===== src/rtl/uart_if_pkg.sv =====
// Constants and state encoding shared by the UART word serializer and the
// receive-side word assembler, so both ends agree on byte order and width.
package uart_if_pkg;

  localparam int BYTE_W     = 8;
  localparam int WORD_BYTES = 4;

  typedef enum logic [1:0] {
    IDLE   = 2'd0,
    SEND   = 2'd1,
    WAIT   = 2'd2,
    FINISH = 2'd3
  } tx_state_t;

endpackage


===== src/rtl/interfaz_tx_word.sv =====
// Word-to-byte serializer for the debug UART link: sends one word MSB byte first,
// waiting for the byte transmitter's done before issuing the next byte.
//
// state  | meaning
// IDLE   | waiting for send; latches din and clears the byte counter on accept
// SEND   | one-cycle start pulse to the UART with the current top byte
// WAIT   | byte on the wire; tx_done shifts to the next byte or ends the word
// FINISH | one-cycle done pulse, then back to IDLE
module interfaz_tx_word
  import uart_if_pkg::*;
#(
  parameter int N_BYTES = WORD_BYTES
) (
  input  logic                 i_clk,
  input  logic                 i_reset,
  input  logic                 i_send,
  input  logic [8*N_BYTES-1:0] i_din,
  output logic                 o_busy,
  output logic                 o_done,
  output logic                 o_uart_tx_start,
  output logic [BYTE_W-1:0]    o_uart_dout,
  input  logic                 i_uart_tx_done
);

  localparam int DATA_W = BYTE_W * N_BYTES;
  localparam int CNT_W  = (N_BYTES > 1) ? $clog2(N_BYTES) : 1;
  localparam logic [CNT_W-1:0] LAST_BYTE = CNT_W'(N_BYTES - 1);

  tx_state_t          r_state;
  tx_state_t          w_state_nxt;
  logic [DATA_W-1:0]  r_shreg;
  logic [DATA_W-1:0]  w_shreg_nxt;
  logic [CNT_W-1:0]   r_byte_cnt;
  logic [CNT_W-1:0]   w_byte_cnt_nxt;

  always_ff @(posedge i_clk) begin
    if (i_reset) begin
      r_state    <= IDLE;
      r_shreg    <= '0;
      r_byte_cnt <= '0;
    end else begin
      r_state    <= w_state_nxt;
      r_shreg    <= w_shreg_nxt;
      r_byte_cnt <= w_byte_cnt_nxt;
    end
  end

  // tx_done is only honoured in WAIT so a stale pulse cannot skip a byte
  always_comb begin
    w_state_nxt    = r_state;
    w_shreg_nxt    = r_shreg;
    w_byte_cnt_nxt = r_byte_cnt;
    case (r_state)
      IDLE: begin
        if (i_send) begin
          w_shreg_nxt    = i_din;
          w_byte_cnt_nxt = '0;
          w_state_nxt    = SEND;
        end
      end
      SEND: begin
        w_state_nxt = WAIT;
      end
      WAIT: begin
        if (i_uart_tx_done) begin
          w_shreg_nxt = r_shreg << BYTE_W;
          if (r_byte_cnt == LAST_BYTE) begin
            w_state_nxt = FINISH;
          end else begin
            w_byte_cnt_nxt = r_byte_cnt + 1'b1;
            w_state_nxt    = SEND;
          end
        end
      end
      FINISH: begin
        w_state_nxt = IDLE;
      end
      default: begin
        w_state_nxt = IDLE;
      end
    endcase
  end

  // The shift register is empty again once a word completes, so dout reads 0 in IDLE
  assign o_busy          = (r_state != IDLE);
  assign o_done          = (r_state == FINISH);
  assign o_uart_tx_start = (r_state == SEND);
  assign o_uart_dout     = r_shreg[DATA_W-1 -: BYTE_W];

endmodule


===== config.mk =====
export PLATFORM = asap7
export DESIGN_NAME = interfaz_tx_word
export DESIGN_NICKNAME = d
export VERILOG_FILES = /design/src/rtl/uart_if_pkg.sv /design/src/rtl/interfaz_tx_word.sv
export SDC_FILE = /design/constraint.sdc
export NUM_CORES = 1
export LEC_CHECK = 0
export ABC_AREA = 0
export BUFFER_PORTS_ARGS = -buffer_cell BUFx2_ASAP7_75t_R
export CAP_MARGIN = 10
export CORE_UTILIZATION = 48
export CORNER = TC
export DETAILED_ROUTE_END_ITERATION = 10
export PLACE_DENSITY = 0.85
export RECOVER_POWER = 50
export SYNTH_ARGS = -nofsm -noshare
export SYNTH_HDL_FRONTEND = slang
export SYNTH_SLANG_ARGS = --single-unit

===== constraint.sdc =====
# times in ps, capacitances in fF
create_clock -name i_clk -period 186 [get_ports i_clk]
set_input_delay 18.6 -clock i_clk [delete_from_list [all_inputs] [get_ports i_clk]]
set_output_delay 18.6 -clock i_clk [all_outputs]
set_load 2 [all_outputs]

Yosys cells after proc, flatten, opt, wreduce, memory -nomap -nowiden
Cells that the tools add are included.
{"block": "classes", "add_sub_neg": 1, "muxes": 11, "reduce_logical": 6, "eq_ne": 7}
{"cell": "32-bit two-way mux", "n": 2}
{"cell": "32-bit case mux with 2 select lines", "n": 1}
{"cell": "2-bit two-way mux", "n": 6}
{"cell": "2-bit case mux with 4 select lines", "n": 1}
{"cell": "2-bit equality test, second input constant", "n": 3}
{"cell": "2-bit inequality test, second input constant", "n": 3}
{"cell": "2-bit case mux with 2 select lines", "n": 1}
{"cell": "4-bit AND reduction", "n": 1}
{"cell": "2-bit nonzero test", "n": 2}
{"cell": "3-bit AND reduction", "n": 1}
{"cell": "2-bit by 1-bit adder with 2-bit output, second input constant", "n": 1}
{"cell": "2-bit by 1-bit equality test with 1-bit output, second input constant", "n": 1}
{"cell": "2-bit zero test", "n": 1}
{"cell": "2-bit AND reduction", "n": 1}
{"block": "totals", "ff_bits": 36}

Longest topological paths before layout
{"block": "depth", "ltp_word": 4, "depth_mapped": 5}

Worst setup path after synthesis
Ideal clock, no wire load.
{"block": "synth_timing", "path_kind": "register to register", "from": "register r_state[1]", "to": "register r_shreg[4]", "arrival_time_ps": 192.6, "setup_ps": 20.3, "period_less_slack_ps": 212.9, "path_stages_with_launch": 6, "required_ps": 165.7, "slack_ps": -26.9, "cell_sequence": "DFFHQNx1 -> AND2x2 -> AO21x2 -> NAND2x2 -> BUFx6f -> AO32x2"}
{"block": "synth_between", "elab_chain_cells": 3}
{"item": "start, declared", "line": "interfaz_tx_word.sv:29", "source": "tx_state_t r_state;"}
{"item": "start signal, assigned", "line": "interfaz_tx_word.sv:42", "source": "r_state <= w_state_nxt;"}
{"item": "2-bit equality test / 2-bit zero test (equally long branches)", "line": "interfaz_tx_word.sv:53", "source": "case (r_state)"}
{"item": "2-bit inequality test (no source line) / 2-bit nonzero test (equally long branches)"}
{"item": "3-bit AND reduction (no source line)"}
{"item": "end signal, assigned", "line": "interfaz_tx_word.sv:43", "source": "r_shreg <= w_shreg_nxt;"}
{"item": "end, declared", "line": "interfaz_tx_word.sv:31", "source": "logic [DATA_W-1:0] r_shreg;"}
Several ways; a longest one is shown, not always the timed one.
A chain may end at the register's enable or synchronous reset.

Worst setup path after layout
{"block": "layout_timing", "from": "register r_state[1]", "to": "register r_shreg[18]"}
Same word-level chain as after synthesis.

==> impl_metrics.tcl <==
set metrics [dict create \
    ir_drop_v 0.00438 \
    dieArea_um2 81.5 \
    rows 25 \
    fin_area_um2 31.1 \
    placed_area_um2 27.9 \
    crit_path_top_delay_cell "DFFHQNx1" \
    drc 0 \
    cts_tree "done" \
    path_class "reg -> reg" \
    grt_pass1_vias 1756 \
    fin_util_pct 66.2 \
    cellLeakagePower_nw 24.3 \
    dieHeight_um 9.03 \
    critPathTopFamily "flip-flops" \
    end_kind "flip-flop" \
    pre_cts_ws_ps -13.7 \
    areaGrowthSynthToFinish_pct 31.3 \
    vias 1831 \
    grt_pass1_wl_um 717 \
    dp_hpwl_um 295 \
    hold_class "in -> reg" \
    clk_pin_slew_worst_paths_ps 32 \
    relSlewSlack_pct 77.5 \
    worstSetupStartpointType "flip-flop" \
    crit_required_ps 225 \
    final.period_utilization_pct 109 \
    routed_wl_um 423 \
    top_layer "M5" \
    place.gp.congestion 0.477 \
    nets 282 \
    worstMarginPinSlew_ps 71.9 \
    outcome "finished with violations" \
    wl_m4_um 42 \
    worst_slack_ps -17.3 \
    hold_viol 0 \
    clock_skew_ps 4.07 \
    initial_core_util_pct 50.5 \
    drive_gt1_share_pct 42.5 \
    io_pins 47 \
    syn_area_per_cell_um2 0.135 \
    p_total_uw 519 \
    grt_overflow 0 \
    wire_per_inst_um 1.42 \
    die_w_um 9.03 \
    core_area_um2 47.0 \
    totalNegativeSetupSlack_ps -466 \
    max_freq_mhz 4920 \
    drt-vias-per-instance 6.16 \
    synthDistinctLibCells 22 \
    syn_area_um2 23.7 \
    wl_m3_um 209 \
    final-max-slew-violation-count 0 \
    grtUsageTotal_pct 6.92 \
    syn_nets 212 \
    cts_root_buffer "BUFx2" \
    ys_seq_elements 36 \
    clk_latency_ps 52 \
    drtAntennaViolNets 0 \
    cts_buffers 5 \
    setup_viol 36 \
    yosysWarnings 1 \
    crit_buf_inv 2 \
    drv_cap 0 \
    seq_area_um2 10.5 \
    path_max_fanout 14 \
    mostFrequentLayoutCells "BUFx2 (73), DFFHQNx1 (36), INVx1 (34)" \
    cp.arrival_ps 242 \
    period_minus_slack_ps 203 \
    ys_seq_area_share_pct 44.3 \
    antenna_cells 0 \
    drtIter0Drc 33 \
    cts_sinks 36 \
    syn_inst 176 \
    fillers 255 \
    cp_slowest_stage_delay_ps 65 \
    dp_cells 262 \
    rsz0062_at_grt "yes" \
    h-tree-depth 2 \
    violations "negative setup slack" \
    crit_path_cell_trace "BUFx3 > AND3x2 > BUFx6f > AO221x1 > AOI21x1" \
    grt_max_degree 25 \
    wl_m2_um 147 \
    multi_input_area_um2 10.1 \
    layout_commonest_cell "BUFx2" \
    io_buffer_count 46 \
    cts_buffer_depth 2 \
    whs_ps 1.01 \
    first_pass_iters 4 \
    power_density_nw_per_um2 16700 \
    instances_no_fill 297 \
]
state kept, by name (all words and copies together), names as in the netlist:
name and flops:
r_shreg 32, r_byte_cnt 2, r_state 2
cell families after synthesis:
group | count (synthesis) | synth area share, %
compound gates | 62 | 33.3
flops | 36 | 44.3
simple gates | 21 | 8.17
buf+inv | 57 | 14.3
worst min-delay path, cell delays in order:
cell and delay (ps):
BUFx2 15, INVx1 7, AO221x1 23, AOI21x1 8
power by group:
| part | switching, mW | internal (mW) |
|---|---|---|
| registers | 0.0153 | 0.256 |
| clock network | 0.0745 | 0.0572 |
| logic | 0.0551 | 0.0608 |
| total | 0.145 | 0.374 |
layer usage:
metal	GRT usage [%]	vias to the layer above
M7	0	-
M3	14.0	106
M1	-	746
M6	0	0
M5	3.22	0
M2	13.7	950
M4	2.92	29
layout make-up:
class	count	area share, %
flip-flops and latches	36	33.7
multi-input cells	84	32.3
repair buffers	84	22.1
inverters	35	4.96
well taps	50	4.68
clock buffers	7	2.06
clock inverters	1	0.234
synthesized netlist by cell type:
master / instances / area share, %
DFFHQNx1: 36 / 44
INVx1: 34 / 6.3
AO221x1: 24 / 15
AOI21x1: 24 / 12
BUFx2: 14 / 4.3
NOR2x1: 11 / 4.1
BUFx3: 6 / 2.2
AO32x1: 4 / 2.0
AO32x2: 4 / 2.2
AND3x1: 3 / 1.1
AO21x1: 2 / 0.74
BUFx6f: 2 / 1.2
OAI21x1: 2 / 0.98
OR3x1: 2 / 0.74
AND2x2: 1 / 0.37
AND3x2: 1 / 0.43
AND5x1: 1 / 0.49
AO21x2: 1 / 0.43
INVx2: 1 / 0.25
NAND2x1: 1 / 0.37
NAND2x2: 1 / 0.61
OA21x2: 1 / 0.43
final timing paths:
check	slack, ps	cells past startpoint	from	end
max	-17	5	r_state[1]	r_shreg[18]
min	1	4	i_din[16]	r_shreg[16]
max reg2reg	-17	5	r_state[1]	r_shreg[18]
min reg2reg	51	1	r_shreg[17]	r_shreg[17]
repair_timing:
item,in CTS,in global routing
hold buffers,21,3
setup buffers,1,0
setup endpoints to repair,37,36
gates resized for setup,11,1
endpoints found under the hold margin,20,3
pin swaps,1,2
gates cloned,2,0
(Power assumes the default switching activity.)
